File: config.mk
export PLATFORM = ihp-sg13g2
export DESIGN_NAME = shift_operand_stage
export DESIGN_NICKNAME = d
export VERILOG_FILES = /design/src/rtl/cpu_pkg.sv /design/src/rtl/shift_amt_decode.sv /design/src/rtl/shift_operand_stage.sv
export SDC_FILE = /design/constraint.sdc
export NUM_CORES = 1
export LEC_CHECK = 0
export BUFFER_PORTS_ARGS = -buffer_cell sg13g2_buf_2
export CAP_MARGIN = 20
export CORE_MARGIN = 35
export CORE_UTILIZATION = 50
export CTS_CLUSTER_SIZE = 8
export DETAILED_ROUTE_END_ITERATION = 10
export GPL_TIMING_DRIVEN = 0
export MAX_ROUTING_LAYER = Metal4
export PLACE_DENSITY = 0.83
export SYNTH_ARGS = -nofsm -noshare
export SYNTH_HDL_FRONTEND = slang
export SYNTH_HIERARCHICAL = 1
export SYNTH_SLANG_ARGS = --single-unit
File: constraint.sdc
create_clock -name clk -period 2 [get_ports clk]
set_clock_uncertainty 0.05 [all_clocks]
set_input_delay 0.2 -clock clk [delete_from_list [all_inputs] [get_ports clk]]
set_output_delay 0.2 -clock clk [all_outputs]
set_load 0.03 [all_outputs]
File: src/rtl/cpu_pkg.sv
// Shared CPU types for the operand2 shift stage: shift ops, decode forms,
// stage states, operand2 field positions. With SHIFT_CARRY_EN defined, it also
// provides the ARM shifter carry-out helper.
package cpu_pkg;

    typedef enum logic [1:0] {SH_LSL, SH_LSR, SH_ASR, SH_ROR} shift_op_e;
    typedef enum logic [1:0] {FORM_IMM, FORM_ISH, FORM_RSH} form_e;
    typedef enum logic [1:0] {IDLE, RS_WAIT, OUT} state_e;

    // operand2 field positions
    localparam int OP2_I_BIT    = 25;   // 1: rotated immediate
    localparam int OP2_REG_BIT  = 4;    // 1: shift amount from Rs
    localparam int OP2_B7_BIT   = 7;    // must be 0 for register-specified shift
    localparam int OP2_SHOP_LSB = 5;    // [6:5] shift type
    localparam int OP2_AMT5_LSB = 7;    // [11:7] immediate shift amount
    localparam int OP2_RS_LSB   = 8;    // [11:8] Rs
    localparam int OP2_ROT_LSB  = 8;    // [11:8] immediate rotate / 2
    localparam int OP2_IMM_LSB  = 0;    // [7:0] immediate byte

`ifdef SHIFT_CARRY_EN
    // ARM shifter carry-out. n is the architectural amount (Rs[7:0] for the
    // register form), so ROR by a non-zero multiple of 32 yields x[31].
    function automatic logic shift_carry(input logic [31:0] x, input logic [1:0] op,
                                         input logic [8:0] n, input logic is_rrx,
                                         input logic cin);
        logic [4:0] k;
        logic       c;
        k = 5'(n - 9'd1);
        if (is_rrx)
            c = x[0];
        else if (n == 9'd0)
            c = cin;
        else begin
            case (shift_op_e'(op))
                SH_LSL:  c = (n <= 9'd32) ? x[5'(9'd32 - n)] : 1'b0;
                SH_LSR:  c = (n <= 9'd32) ? x[k] : 1'b0;
                SH_ASR:  c = (n >= 9'd32) ? x[31] : x[k];
                default: c = x[k];
            endcase
        end
        return c;
    endfunction
`endif

endpackage

File: src/rtl/shift_amt_decode.sv
// Combinational mapping of the operand2 form, shift type and raw amount to the
// barrel-shifter op/amount and the RRX flag.
module shift_amt_decode
    import cpu_pkg::*;
#(
    parameter int AMT_W = 32
) (
    input  logic [1:0]       form,
    input  logic [1:0]       op_in,
    input  logic [4:0]       amt5,
    input  logic [7:0]       rs8,
    output logic [1:0]       sh_op,
    output logic [AMT_W-1:0] sh_amt,
    output logic             rrx
);

    // Immediate: ROR by 2*rot; imm-shift: #0 encodings remapped; reg: Rs byte
    always_comb begin
        sh_op  = op_in;
        sh_amt = '0;
        rrx    = 1'b0;
        case (form)
            FORM_IMM: begin
                sh_op  = SH_ROR;
                sh_amt = AMT_W'(amt5);
            end
            FORM_RSH: begin
                sh_amt = (op_in == SH_ROR) ? AMT_W'(rs8[4:0]) : AMT_W'(rs8);
            end
            default: begin
                if (amt5 == 5'd0) begin
                    case (op_in)
                        SH_LSL:  sh_amt = '0;
                        SH_ROR: begin
                            rrx    = 1'b1;
                            sh_amt = AMT_W'(1);
                        end
                        default: sh_amt = AMT_W'(32);
                    endcase
                end else begin
                    sh_amt = AMT_W'(amt5);
                end
            end
        endcase
    end

endmodule

File: src/rtl/shift_operand_stage.sv
// Operand2 decode stage: turns a data-processing instruction plus Rm into
// barrel-shifter controls. Register-specified shifts spend one extra cycle
// reading Rs. Single-entry output buffer with valid/ready on both sides.
// Optional SHIFT_CARRY_EN adds the registered shifter carry-out sh_cout.
module shift_operand_stage
    import cpu_pkg::*;
#(
    parameter int AMT_W  = 32,
    parameter int REG_AW = 4
) (
    input  logic              clk,
    input  logic              rst_n,
    input  logic              in_valid,
    output logic              in_ready,
    input  logic [31:0]       instr,
    input  logic [31:0]       rm_data,
    input  logic              c_flag,
    output logic [REG_AW-1:0] rs_addr,
    output logic              rs_rd_en,
    input  logic [31:0]       rs_data,
    output logic              out_valid,
    input  logic              out_ready,
    output logic [31:0]       sh_in,
    output logic [1:0]        sh_op,
    output logic [AMT_W-1:0]  sh_amt,
    output logic              rrx,
    output logic              rrx_cin
`ifdef SHIFT_CARRY_EN
    ,
    output logic              sh_cout
`endif
);

    state_e            state_q, state_d;
    logic              acc, is_rsh, is_imm;
    logic [REG_AW-1:0] rs_addr_q;
    logic [1:0]        dec_form, dec_op_in, dec_op;
    logic [4:0]        dec_amt5;
    logic [AMT_W-1:0]  dec_amt;
    logic              dec_rrx;
    logic [31:0]       sh_in_d;
    logic              unused_bits;

    assign unused_bits = ^{instr[31:26], instr[24:12], rs_data[31:8]};

    assign is_imm    = instr[OP2_I_BIT];
    assign is_rsh    = ~instr[OP2_I_BIT] & ~instr[OP2_B7_BIT] & instr[OP2_REG_BIT];
    assign in_ready  = (state_q == IDLE) | ((state_q == OUT) & out_ready);
    assign acc       = in_valid & in_ready;
    assign out_valid = (state_q == OUT);
    assign rs_rd_en  = acc & is_rsh;
    assign rs_addr   = rs_rd_en ? REG_AW'(instr[OP2_RS_LSB +: 4]) : rs_addr_q;
    assign sh_in_d   = is_imm ? {24'b0, instr[OP2_IMM_LSB +: 8]} : rm_data;

    // Decoder inputs: live instruction fields, or the held op plus Rs in RS_WAIT
    always_comb begin
        dec_form  = FORM_ISH;
        dec_op_in = instr[OP2_SHOP_LSB +: 2];
        dec_amt5  = instr[OP2_AMT5_LSB +: 5];
        if (state_q == RS_WAIT) begin
            dec_form  = FORM_RSH;
            dec_op_in = sh_op;
            dec_amt5  = '0;
        end else if (is_imm) begin
            dec_form = FORM_IMM;
            dec_amt5 = {instr[OP2_ROT_LSB +: 4], 1'b0};
        end else if (is_rsh) begin
            dec_form = FORM_RSH;
        end
    end

    shift_amt_decode #(.AMT_W(AMT_W)) u_dec (
        .form   (dec_form),
        .op_in  (dec_op_in),
        .amt5   (dec_amt5),
        .rs8    (rs_data[7:0]),
        .sh_op  (dec_op),
        .sh_amt (dec_amt),
        .rrx    (dec_rrx)
    );

    // Next state: register form detours through RS_WAIT; OUT drains on out_ready
    always_comb begin
        state_d = state_q;
        case (state_q)
            IDLE:    if (acc) state_d = is_rsh ? RS_WAIT : OUT;
            RS_WAIT: state_d = OUT;
            OUT: begin
                if (out_ready) begin
                    if (acc) state_d = is_rsh ? RS_WAIT : OUT;
                    else     state_d = IDLE;
                end
            end
            default: state_d = IDLE;
        endcase
    end

    // State register and output buffer; loads only on accept or Rs arrival,
    // so the buffer holds while out_valid & !out_ready
    always_ff @(posedge clk or negedge rst_n) begin
        if (!rst_n) begin
            state_q   <= IDLE;
            rs_addr_q <= '0;
            sh_in     <= '0;
            sh_op     <= '0;
            sh_amt    <= '0;
            rrx       <= 1'b0;
            rrx_cin   <= 1'b0;
`ifdef SHIFT_CARRY_EN
            sh_cout   <= 1'b0;
`endif
        end else begin
            state_q <= state_d;
            if (state_q == RS_WAIT) begin
                sh_amt <= dec_amt;
                rrx    <= 1'b0;
`ifdef SHIFT_CARRY_EN
                sh_cout <= shift_carry(sh_in, sh_op, {1'b0, rs_data[7:0]}, 1'b0, rrx_cin);
`endif
            end else if (acc) begin
                sh_in   <= sh_in_d;
                sh_op   <= dec_op;
                sh_amt  <= dec_amt;
                rrx     <= dec_rrx;
                rrx_cin <= c_flag;
                if (is_rsh) rs_addr_q <= REG_AW'(instr[OP2_RS_LSB +: 4]);
`ifdef SHIFT_CARRY_EN
                sh_cout <= shift_carry(sh_in_d, dec_op, {3'b0, dec_amt[5:0]}, dec_rrx, c_flag);
`endif
            end
        end
    end

endmodule

# After elaboration in Yosys (flattened, before gate mapping)
# Index checks and enable logic that the tools add are counted.
# Widths: inputs -> output; s select.
[word_totals] regBits=74 inputBits=101 word_cells=56 output_inout_bits=75
[op_classes] eq_ne=6 n_reduce_logical=9 muxes=25 n_bitwise=9
[op_table] cell="$mux 32" n=3
[op_table] cell="$pmux 32 s2" n=1
[op_table] cell="$mux 2" n=9
[op_table] cell="$pmux 6 s2" n=1
[op_table] cell="$mux 8" n=1
[op_table] cell="$eq 2x2->1 const B" n=3
[op_table] cell="$logic_not 2->1" n=3
[op_table] cell="$mux 1" n=6
[op_table] cell="$mux 6" n=1
[op_table] cell="$pmux 2 s3" n=1
[op_table] cell="$and 1x1->1" n=5
[op_table] cell="$logic_not 5->1" n=1
[op_table] cell="$mux 5" n=1
[op_table] cell="$mux 4" n=1
[op_table] cell="$reduce_and 2->1" n=2
[op_table] cell="$not 1->1" n=3
[op_table] cell="$reduce_and 3->1" n=1
[op_table] cell="$eq 2x1->1 const B" n=1
[op_table] cell="$ne 2x1->1 const B" n=1
[op_table] cell="$ne 2x2->1 const B" n=1
[op_table] cell="$reduce_bool 2->1" n=1
[op_table] cell="$reduce_or 2->1" n=1
[op_table] cell="$or 1x1->1" n=1

# Depth between registers and ports, before layout
# Gate-level depths: netlist of run 1.
[depth] depth_word=11 depth_mapped=8 depth_no_buf=7

# By module
# Netlist of run 1, hierarchy kept.
[modules_own_cells] mod="shift_operand_stage" instances=1 seq_area_each_um2=3625.2 cells_each=219 area_each_um2=5817.0
[modules_own_cells] mod="shift_amt_decode" instances=1 seq_area_each_um2=0.0 cells_each=46 area_each_um2=437.2

# Worst setup path before layout of run 1
# No wires, ideal clock.
[synth_path] kind="input to register" start="in instr[25]" end="reg sh_amt[0]" n_path_buf=2 arrival_ps=1180 path_stages=7 path_slack_ps=647 t_required_ps=1828 path_cell_list="buf_2 -> buf_1 -> o21ai_1 -> nor2b_2 -> mux2_1 -> or2_1 -> mux2_1"
[synth_via] elab_chain_cells=10 elab_cells_between_ends=15 cone_classes="1 x eq/ne; 9 x mux; 3 x bitwise; 2 x reduce/logical"
[synth_rtl] item="start: declaration" line_no="shift_operand_stage.sv:15" text="input logic [31:0] instr,"
[synth_rtl] item="$not 1->1" line_no="shift_operand_stage.sv:47" text="assign is_rsh = ~instr[OP2_I_BIT] & ~instr[OP2_B7_BIT] & instr[OP2_REG_BIT];"
[synth_rtl] item="$and 1x1->1 (2 in a row)" line_no="shift_operand_stage.sv:47"
[synth_rtl] item="$mux 2" line_no="shift_operand_stage.sv:67" text="end else if (is_rsh) begin"
[synth_rtl] item="$mux 2 *" line_no="shift_operand_stage.sv:64" text="end else if (is_imm) begin"
[synth_rtl] item="$mux 2 *" line_no="shift_operand_stage.sv:60" text="if (state_q == RS_WAIT) begin"
[synth_rtl] item="via dec_form[1]" line_no="shift_operand_stage.sv:37" text="logic [1:0] dec_form, dec_op_in, dec_op;"
[synth_rtl] item="$eq 2x2->1 / $logic_not 2->1 (equally long branches)" line_no="shift_amt_decode.sv:22" text="case (form)"
[synth_rtl] item="$pmux 32 s2 *" line_no="shift_amt_decode.sv:22"
[synth_rtl] item="via dec_amt[0]" line_no="shift_operand_stage.sv:39" text="logic [AMT_W-1:0] dec_amt;"
[synth_rtl] item="$mux 32" line_no="shift_operand_stage.sv:120" text="end else if (acc) begin"
[synth_rtl] item="$mux 32 *" line_no="shift_operand_stage.sv:114" text="if (state_q == RS_WAIT) begin"
[synth_rtl] item="end signal: assignment" line_no="shift_operand_stage.sv:115" text="sh_amt <= dec_amt;"
[synth_rtl] item="end signal: assignment" line_no="shift_operand_stage.sv:123" text="sh_amt <= dec_amt;"
[synth_rtl] item="end: declaration" line_no="shift_operand_stage.sv:25" text="output logic [AMT_W-1:0] sh_amt,"
# Mark *: on every way through the listed nets, which the timed path passes. The rest lies on a longest branch. The select of a mux whose other input is x is not followed.
# A chain may end at the register's enable or synchronous reset.

# Final worst setup path of run 1
[layout_path] start="reg state_q[0]" end="out rs_addr[3]"
[layout_via] elab_chain_cells=6 elab_cells_between_ends=7 cone_classes="1 x eq/ne; 1 x mux; 4 x bitwise; 1 x reduce/logical"
[layout_rtl] item="start: declaration" line_no="shift_operand_stage.sv:34" text="state_e state_q, state_d;"
[layout_rtl] item="start signal: assignment" line_no="shift_operand_stage.sv:113" text="state_q <= state_d;"
[layout_rtl] item="$eq 2x2->1" line_no="shift_operand_stage.sv:48" text="assign in_ready = (state_q == IDLE) | ((state_q == OUT) & out_ready);"
[layout_rtl] item="$and 1x1->1" line_no="shift_operand_stage.sv:48"
[layout_rtl] item="$or 1x1->1 *" line_no="shift_operand_stage.sv:48"
[layout_rtl] item="$and 1x1->1 *" line_no="shift_operand_stage.sv:49" text="assign acc = in_valid & in_ready;"
[layout_rtl] item="$and 1x1->1 *" line_no="shift_operand_stage.sv:51" text="assign rs_rd_en = acc & is_rsh;"
[layout_rtl] item="$mux 4 *" line_no="shift_operand_stage.sv:52" text="assign rs_addr = rs_rd_en ? REG_AW'(instr[OP2_RS_LSB +: 4]) : rs_addr_q;"
[layout_rtl] item="end: declaration" line_no="shift_operand_stage.sv:18" text="output logic [REG_AW-1:0] rs_addr,"
# Mark *: on every way between the ends. The rest lies on a longest branch, timed or not.

==> results of run 1 <==
==> final cells by class <==
class	count	area share [%]
Sequential cell	74	44.0
Multi-Input combinational cell	154	27.1
Timing Repair Buffer	156	16.9
Buffer	36	4.78
Clock buffer	17	4.76
Tie cell	24	2.12
Clock inverter	6	0.397
==> through the flow <==
stage / worst slack, ns / utilization (%) / instances / area [µm²]
after floorplan: 0.647 / - / 288 / 6420
after global placement: 0.507 / 64.6 / 419 / 7610
after detailed placement: 0.227 / 66.0 / 442 / 7780
after CTS: 0.228 / 69.7 / 466 / 8220
after global routing: 0.130 / 69.9 / 467 / 8230
final: 0.258 / 69.9 / 467 / 8230
==> worst paths after layout <==
path / endpoint / from / depth (start not counted)
max: rs_addr[3] / state_q[0]$_DFFE_PN0P_ / 6
min: rs_addr_q[2]$_DFFE_PN0P_ / instr[10] / 2
max reg2reg: sh_amt[0]$_DFFE_PN0P_ / state_q[0]$_DFFE_PN0P_ / 9
min reg2reg: sh_amt[8]$_DFFE_PN0P_ / sh_amt[8]$_DFFE_PN0P_ / 1
max in group asynchronous: sh_in[17]$_DFFE_PN0P_ / rst_n / 4
min in group asynchronous: sh_op[1]$_DFFE_PN0P_ / rst_n / 2
==> registers in the layout, indices dropped and copies added (netlist names) <==
signal	count
sh_amt	32
sh_in	32
rs_addr_q	4
sh_op	2
state_q	2
rrx	1
rrx_cin	1
==> where the power goes <==
group          total [W]  internal [W]  switching [W]
Combinational   0.000783      0.000357       0.000426
Sequential       0.00234       0.00227      0.0000732
Clock            0.00100      0.000611       0.000388
==> cell usage after synthesis (2+ instances only) <==
cell type  number
and2_1          9
buf_1          27
buf_8           8
dfrbpq_1       74
mux2_1         85
nand2_1         2
nand2b_1        3
nand2b_2        2
nand3_1         2
nor2_1          5
nor2b_1        28
nor2b_2         2
nor4_2          2
o21ai_1         3
or2_1           4
==> cells in the final DEF (no fill, tap or decap), drive strengths merged, types with 4 or more instances in the layout <==
cell and instances:
tielo 24, buf 207, nor2 5, and2 9
inv 6, nor2b 30, nand2b 5, or2 4
mux2 86, dfrbpq 74
==> routing by layer <==
metal / GRT usage (%) / vias up / wire length, µm
Metal1: - / 1320 / -
Metal2: 14.3 / 1015 / 7390
Metal3: 10.3 / 42 / 6980
Metal4: 0 / 0 / 342
Metal5: - / - / 0
==> what timing repair did <==
item	CTS	global route
endpoints found under the hold margin	1	1
hold buffers	1	1
setup endpoints to repair	0	0
==> logic make-up after synthesis <==
group / after synthesis / share of synthesized area (%)
multiplexers: 86 / 25.0
flip-flops: 74 / 58.0
AND/OR/NAND/NOR: 62 / 9.66
buffers and inverters: 36 / 6.30
AO/OA/AOI/OAI: 6 / 0.986
other: 1 / 0.116
==> impl_results.md, run 1 <==
* Layout area overhead at 31.7%
* CTS tree: done
* Hold_ws at 0.0351 ns
* Post-CTS setup buffer count at 0
* Netlist area before placement at 6250 µm²
* Vias at 2377
* Register area at 3630 µm²
* H-tree levels at 4
* CP cell instances: buf_8, buf_1, nand2b_2, nor4_2, mux2_1, buf_2
* Resize count post-CTS at 0
* Maximum vdd ir drop at 5870 µV
* Final period utilization at 87.1%
* Final Setup Violations at 0
* Post-Route WL at 14.7 mm
* Nature of the critical path endpoint: output pin
* Slowest CP cell: nor4_2
* Gr ovfl total at 0
* Yosys reg bits at 74
* PD cells at 501 nW/µm²
* Synth area leader: dfrbpq_1
* Setup TNS at 0 ns
* Num ports at 176
* RD Place Congestion at 0.692
* Post-route ant nets at 0
* MaxCap Viol Count at 0
* Starting density of the core at 53.1%
* Slew HR at 88.2%
* Half-perimeter wire length after detailed placement at 12.4 mm
* Initial antenna violation count at 0
* Outcome: finished, violations left
* Share of layout cells above drive strength 1 at 35.3%
* Crit path DAT at 1.49 ns
* CTS clk-pin slew, worst paths at 0.03 ns
* GRT Overall Usage at 8.35%
* Layout Nets at 564
* Share of the synthesized area in the top cell type at 58.0%
* Pins over their fanout limit at 1
* Multi-input gate area at 2230 µm²
* Ant. Diodes at 0
* Fin crit period at 1.74 ns
* Synth cell types at 24
* Design Power at 0.00412 W
* RSZ-0062 raised after global routing: no
* Top delay family on crit path: simple AND/OR/NAND/NOR gates
* Final Hold Fails at 0
* Global-route wire length before repair at 21.2 mm
* Vias in the first global route at 2638
* Core Region at 11800 µm²
* Drt initial violations at 136
* Cells after Synth at 265
* Largest net degree at the start of global routing at 17
* Tap cells at 0
* CTS max path bufs at 2
* Leakage power at 289 nW
* Layout filler cell count at 526
* Critical path startpoint category: register
* Crit-path max cell delay at 0.25 ns
* Post-synthesis sequential area ratio at 58.0%
* HP Class: in2reg
* # clock sinks at 74
* Port Buf Inserts at 131
* Area contributors post-synth: dfrbpq_1 (58%), mux2_1 (25%), nor2b_1 (4.1%)
* Worst skew pair latency at 0.33 ns
* Buf/Inv on CP at 3
* Setup slack, reg-to-reg at 0.47 ns
* Measured slew at the worst slew-check pin at 0.295 ns
* Die Area at 33100 µm²
* Via density at 5.09
* Root buffer cell: buf_4
* Die X at 182 µm
* DIE HEIGHT at 182 µm
* Max Freq at 0.574 GHz
* Syn_area_per_cell at 23.6 µm²
* Failing checks: max-fanout violations
* TritonRoute pass-1 iters at 4
* Wire per inst at 31.5 µm
* WS Path Type: reg2out
* DRC viols at 0
* CP Data Required Time at 1.75 ns
* Max Slew Vio Count at 0
* Dominant synthesized flop cell: dfrbpq_1
* YS warnings at 4
* FP Rows at 28
* Crit path max fanout at 8
* Cts bufs inserted at 17
Note: power is estimated with default switching activity, not from simulation.
==> run 2, diff against run 1 <==
Settings changed: CORE_UTILIZATION 50 to 47, PLACE_DENSITY 0.83 to 0.87, SYNTH_HIERARCHICAL 1 to default.
==> run 2 against run 1 <==
Net effect:
- the run now ends clean
- sequential cell count shrank 24
- area after synthesis down 31%
- design area shrank 30%
- register-to-register slack improved by 0.19 ns
- via count shrank 9.3%
- sequential power is 33% lower
- combinational power decreased by 31%
- die area down 17%
- critical path type unchanged
- non-clock buffer count is 26 lower
- maximum frequency up 9.0%
==> impl_results.md, run 2 <==
* Post-synthesis sequential area ratio at 57.0% (-1.0 points)
* Cells after Synth at 258 (-2.6%)
* Post-CTS setup buffer count at 0 (unchanged)
* Half-perimeter wire length after detailed placement at 11.5 mm (-7.4%)
* YS warnings at 1 (-3)
* Largest register by flop count: sh_in
* Resize count post-CTS at 0 (unchanged)
* Leakage power at 213 nW (-26%)
* Share of layout cells above drive strength 1 at 30.4% (-5.0 points)
* R2R Path End: rrx_cin$_DFFE_PN0P_
* GRT Overall Usage at 8.80% (+0.45 points)
* Area contributors post-synth: dfrbpq_1 (57%), nand2_1 (12%), o21ai_1 (8.2%)
* RD Place Congestion at 0.738 (+6.6%)
* Die X at 166 µm (-8.9%)
* WHS Path Cells at 3 (+1)
* Yosys reg bits at 50 (-32%)
* Worst Hold Launch: rm_data[23]
* Cell Count, Final, Fillers Out at 425 (-9.0%)
* Cell with the most instances after synthesis: nand2_1
* Vias at 2156 (-9.3%)
* R2r startpoint: state_q[1]$_DFFE_PN0P_
* CTS tree: done
* PD cells at 436 nW/µm² (-13%)
* Simple logic cell fraction of the synthesized area at 17.2% (+7.6 points)
* Final instance area at 5760 µm² (-30%)
* Worst skew pair latency at 0.23 ns (-0.10 ns)
* Largest net degree at the start of global routing at 9 (-8)
* Cts bufs inserted at 9 (-8)
* Multiplexer area fraction after synthesis at 6.33% (-19 points)
* Hold endpoint: sh_in[23]$_DFFE_PN0P_
* Measured slew at the worst slew-check pin at 0.239 ns (-0.0559 ns)
* Share of the synthesized area in the top cell type at 57.0% (-1.0 points)
* Crit path DAT at 1.35 ns (-0.14 ns)
* DIE HEIGHT at 166 µm (-8.9%)
* Core Region at 8670 µm² (-26%)
* Max Freq at 0.626 GHz (+9.0%)
* Max Slew Vio Count at 0 (unchanged)
* Setup TNS at 0 ns (unchanged)
* Setup slack, reg-to-reg at 0.66 ns (+0.19 ns)
* Ant. Diodes at 0 (unchanged)
* RSZ-0062 raised after global routing: no
* Placed Instance Area at 5600 µm² (-28%)
* Global-route wire length before repair at 19.0 mm (-11%)
* Commonest cells after routing, fill and taps aside: buf_2 (115), nand2_1 (69), buf_1 (51), dfrbpq_1 (50), o21ai_1 (39)
* H-tree levels at 3 (-1)
* Post-route ant nets at 0 (unchanged)
* Netlist area before placement at 4300 µm² (-31%)
* XOR/XNOR Fraction of Synth Area at 0% (unchanged)
* CTS clk-pin slew, worst paths at 0.05 ns (+0.02 ns)
* Root buffer cell: buf_4
* Final period utilization at 79.9% (-7.2 points)
* Complex-gate fraction of the synthesized area at 11.9% (+11 points)
* Synth cell types at 24 (unchanged)
* Drt initial violations at 83 (-39%)
* WS Path Type: reg2out
* Hold_buf cts at 0 (-1)
* DRC viols at 0 (unchanged)
* MaxCap Viol Count at 0 (unchanged)
* Die Area at 27400 µm² (-17%)
* Layout area overhead at 34.0%
* Tap cells at 0 (unchanged)
* Most common cell after layout, fill and taps aside: buf_2
* Cells on worst reg2reg path at 7 (-2)
* Starting density of the core at 49.6% (-3.4 points)
* Flip-flop count of the largest register after layout at 32
* Via density at 5.07 (-0.33%)
* Critical path startpoint category: register
* Vias in the first global route at 2367 (-10%)
* Syn_area_per_cell at 16.7 µm² (-29%)
* Num ports at 176 (unchanged)
* Slew HR at 90.5% (+2.2 points)
* Final Setup Violations at 0 (unchanged)
* Gr ovfl total at 0 (unchanged)
* Placed insts at 410 (-7.2%)
* Post-Route WL at 13.2 mm (-11%)
* Pins over their fanout limit at 0 (-1)
* Nature of the critical path endpoint: output pin
* Main combinational cell family by area after synthesis: simple AND/OR/NAND/NOR gates
* Layout Nets at 522 (-7.4%)
* Final Hold Fails at 0 (unchanged)
* Crit path max fanout at 8 (unchanged)
* Synth area leader: dfrbpq_1
* Dominant synthesized flop cell: dfrbpq_1
* TritonRoute pass-1 iters at 4 (unchanged)
* Maximum vdd ir drop at 6290 µV (+7.1%)
* Initial antenna violation count at 0 (unchanged)
* Wire per inst at 31.0 µm (-1.7%)
* Largest regs: sh_in x32, sh_amt x8, rs_addr_q x4
* CTS max path bufs at 2 (unchanged)
* Outcome: completed
* FP Rows at 24 (-14%)
* Port Buf Inserts at 108 (-18%)
* HP Class: in2reg
* Hold_ws at 0.0874 ns (+0.0523 ns)
* # clock sinks at 50 (-32%)
* CP Data Required Time at 1.75 ns (about the same)
* Fin crit period at 1.60 ns (-0.143 ns)
* Commonest cells post-synth: nand2_1 (69), dfrbpq_1 (50), o21ai_1 (39)
[run 2: cell count changes in the layout (fill, tap and decap cells not counted), moves of 9 or more]
cell	change
mux2_1	-70
nand2_1	+67
o21ai_1	+36
nor2b_1	-27
buf_8	-24
dfrbpq_1	-24
buf_2	-17
a21oi_1	+9
[run 2: critical path: stages, from the launching register on]
cell and delay [ns]:
dfrbpq_1 0.24, nand2b_1 0.07, nand3b_1 0.09, buf_2 0.09, buf_1 0.13, nor2_2 0.15, mux2_1 0.21, buf_2 0.13
[run 2: area by class of cell]
class | instances | area [µm²]
Tie cell | 24 | 174
Clock inverter | 6 | 32.7
Clock buffer | 9 | 131
Fill cell | 450 | 2900
Buffer | 37 | 281
Sequential cell | 50 | 2450
Timing Repair Buffer | 129 | 1130
Inverter | 7 | 38.1
Multi-Input combinational cell | 163 | 1520
[run 2: how the worst max path moves through the flow]
| stage | from | cells after the start | slack [ns] | endpoint |
|---|---|---|---|---|
| finish | state_q[1]$_DFFE_PN0P_ | 7 | 0.40 | rs_addr[2] |
| global route | state_q[1]$_DFFE_PN0P_ | 7 | 0.26 | rs_addr[0] |
| CTS | state_q[1]$_DFFE_PN0P_ | 7 | 0.38 | rs_addr[0] |
| detailed placement | out_ready | 8 | 0.60 | rs_addr[0] |
| global placement | out_ready | 7 | 0.75 | rs_addr[2] |
| floorplan | out_ready | 5 | 0.84 | rs_addr[0] |
[run 2: metal layers]
metal	vias up	share of wire, %	global-route usage [%]	wire length, µm
Metal5	-	0	-	0
Metal2	956	51	14.6	6720
Metal3	31	48	11.1	6320
Metal1	1169	-	-	-
Metal4	0	0.93	0	122
[run 2: cells by family after synthesis]
kind of cell / count (synthesis)
buffers and inverters: 44
flip-flops: 50
AND/OR/NAND/NOR: 94
AO/OA/AOI/OAI: 54
other: 1
multiplexers: 15
[run 2: per-stage QoR]
stage               setup WS, ns  total power, W  util, %
floorplan                  0.837         0.00189        -
global placement           0.750         0.00210     62.9
detailed placement         0.602         0.00213     64.6
CTS                        0.375         0.00252     66.5
global route               0.264         0.00261     66.5
finish                     0.402         0.00251     66.5
[run 2: power by group]
part / switching (W) / total (W) / internal (W)
logic: 0.000353 / 0.000543 / 0.000191
clock network: 0.000221 / 0.000396 / 0.000175
registers: 0.0000444 / 0.00157 / 0.00153
==> run 3, diff against run 2 <==
Settings changed: CORE_UTILIZATION 47 to 44, PLACE_DENSITY 0.87 to 0.82.
Clock period 2 ns to 1.5 ns, I/O delays scaled along.
==> run 3 against run 2 <==
Net effect:
- count of clock-buffer cells in the layout did not move
- non-clock buffer count increased by 5
- routed wire length is 0.59% higher
- final cell count rose by 1.2%
- critical path depth did not move
- combinational power is 36% higher
- critical endpoint unchanged
- largest power group unchanged
==> impl_results.md, run 3 (same netlist as run 2, synthesis figures left out) <==
* Largest net degree at the start of global routing at 9 (unchanged)
* CP Data Required Time at 1.30 ns (-0.45 ns)
* Die Area at 28500 µm² (+3.9%)
* Maximum vdd ir drop at 21100 µV (+240%)
* FP Rows at 25 (+4.2%)
* Via density at 5.10 (+0.44%)
* Setup TNS at 0 ns (unchanged)
* Measured slew at the worst slew-check pin at 0.255 ns (+0.0164 ns)
* Metal3 WL post-DR at 6.40 mm (+1.3%)
* Vias in the first global route at 2328 (-1.6%)
* Most common cell after layout, fill and taps aside: buf_2
* PD cells at 578 nW/µm² (+33%)
* Routing usage on Metal4 at 0% (unchanged)
* CTS tree: done
* MaxCap Viol Count at 0 (unchanged)
* Flip-flop count of the largest register after layout at 32 (unchanged)
* Worst skew pair latency at 0.24 ns (about the same)
* Layout area overhead at 35.5%
* CTS clk-pin slew, worst paths at 0.05 ns (about the same)
* DIE HEIGHT at 169 µm (+1.9%)
* Pins over their fanout limit at 0 (unchanged)
* Nature of the critical path endpoint: output pin
* Initial antenna violation count at 0 (unchanged)
* Final period utilization at 93.4%
* Starting density of the core at 46.2% (-3.4 points)
* Outcome: completed
* Post-route ant nets at 0 (unchanged)
* Port Buf Inserts at 108 (unchanged)
* HP Class: in2reg
* Final Hold Fails at 0 (unchanged)
* Largest regs: sh_in x32, sh_amt x8, rs_addr_q x4
* Grt peak-use layer: Metal2
* GRT Overall Usage at 8.43% (-0.37 points)
* Global-route wire length before repair at 18.5 mm (-2.2%)
* Core Region at 9300 µm² (+7.3%)
* Cts bufs inserted at 9 (unchanged)
* Crit path DAT at 1.20 ns (-0.15 ns)
* H-tree levels at 3 (unchanged)
* Critical path startpoint category: register
* Fin crit period at 1.40 ns
* Final Setup Violations at 0 (unchanged)
* Ant. Diodes at 0 (unchanged)
* Slew HR at 89.8% (-0.65 points)
* Crit path max fanout at 8 (unchanged)
* RSZ-0062 raised after global routing: no
* Gr ovfl total at 0 (unchanged)
* Max Freq at 0.714 GHz
* Vias at 2191 (+1.6%)
* DRC viols at 0 (unchanged)
* Root buffer cell: buf_4
* TritonRoute pass-1 iters at 4 (unchanged)
* Metal4 wire len at 36 µm (-70%)
* Half-perimeter wire length after detailed placement at 11.4 mm (-1.3%)
* Post-Route WL at 13.2 mm (+0.59%)
* RD Place Congestion at 0.715 (-3.1%)
* Largest register by flop count: sh_in
* Leakage power at 247 nW (+16%)
* Hold_ws at 0.0322 ns (-0.0552 ns)
* # clock sinks at 50 (unchanged)
* Tap cells at 0 (unchanged)
* Pint at 0.00254 W (+34%)
* GR Metal2 Demand/Resource at 14.1% (-0.53 points)
* Design Power at 0.00337 W (+34%)
* Wire length on Metal2 at 6.80 mm (+1.2%)
* Flop pwr share at 62.2% (-0.4 points)
* Die X at 169 µm (+1.9%)
* Share of layout cells above drive strength 1 at 30.7% (+0.34 points)
* CTS max path bufs at 2 (unchanged)
* Layout Nets at 527 (+0.96%)
* Commonest cells after routing, fill and taps aside: buf_2 (112), nand2_1 (69), buf_1 (55), dfrbpq_1 (48), o21ai_1 (39)
* GR Util Metal3 at 10.6% (-0.53 points)
* Clock Power Share at 15.9% (about the same)
* Drt initial violations at 110 (+33%)
* Switching pwr at 0.000829 W (+34%)
* Part of the power in combinational logic at 22.0% (+0.4 points)
* WS Path Type: reg2out
* Num ports at 176 (unchanged)
* Max Slew Vio Count at 0 (unchanged)
* Wire per inst at 30.8 µm (-0.58%)
* Switching share of power at 24.6% (-0.031 points)
[run 3: repair_timing]
item / 4_1_cts / 5_1_grt
resized for setup: 2 / 5
hold buffers: 0 / 0
setup endpoints to repair: 4 / 4
setup buffers: 1 / 4
pin swaps: 1 / 1
[run 3: cell type report]
class	instances	area, µm²
tie	24	174
sequential	50	2450
buffer	37	281
multi-input combinational	163	1520
timing repair buffer	134	1190
fill	511	3470
clock buffer	9	131
inverter	7	38.1
clock inverter	6	32.7
[run 3: power by group through the flow]
| stage | Combinational, W | Sequential, W | Clock [W] |
|---|---|---|---|
| floorplan | 0.000258 | 0.00226 | 0 |
| global placement | 0.000692 | 0.00211 | 0 |
| detailed placement | 0.000723 | 0.00212 | 0 |
| CTS | 0.000726 | 0.00210 | 0.000546 |
| global route | 0.000806 | 0.00211 | 0.000591 |
| finish | 0.000741 | 0.00209 | 0.000534 |
[run 3: worst paths after layout]
check / cells past startpoint / slack [ns] / start / to
max: 7 / 0.1 / state_q[1]$_DFFE_PN0P_ / rs_addr[2]
min: 3 / 0.03 / rm_data[22] / sh_in[22]$_DFFE_PN0P_
max reg2reg: 7 / 0.35 / state_q[1]$_DFFE_PN0P_ / rrx_cin$_DFFE_PN0P_
min reg2reg: 2 / 0.24 / sh_in[4]$_DFFE_PN0P_ / sh_in[4]$_DFFE_PN0P_
max in group asynchronous: 4 / 0.65 / rst_n / sh_in[29]$_DFFE_PN0P_
min in group asynchronous: 3 / 0.35 / rst_n / sh_in[21]$_DFFE_PN0P_
[run 3: layer usage]
metal | part of all wire (%) | vias up
Metal1 | - | 1178
Metal2 | 51 | 1003
Metal3 | 48 | 10
Metal4 | 0.27 | 0
Metal5 | 0 | -
[run 3: critical path, stage by stage (launching register included)]
cell and delay (ns):
dfrbpq_2 0.20, nand2b_1 0.04, nand3b_1 0.09, buf_2 0.09
buf_4 0.09, nor2_2 0.13, mux2_1 0.20, buf_2 0.12
[run 3: stage by stage]
step	cell area, µm²	instances	setup slack (ns)	utilization [%]
2_1_floorplan	4470	281	0.385	-
3_3_place_gp	5450	389	0.347	58.6
3_5_place_dp	5600	410	0.167	60.2
4_1_cts	5770	426	0.00404	62.1
5_1_grt	5830	430	0.0249	62.7
6_report	5830	430	0.0989	62.7
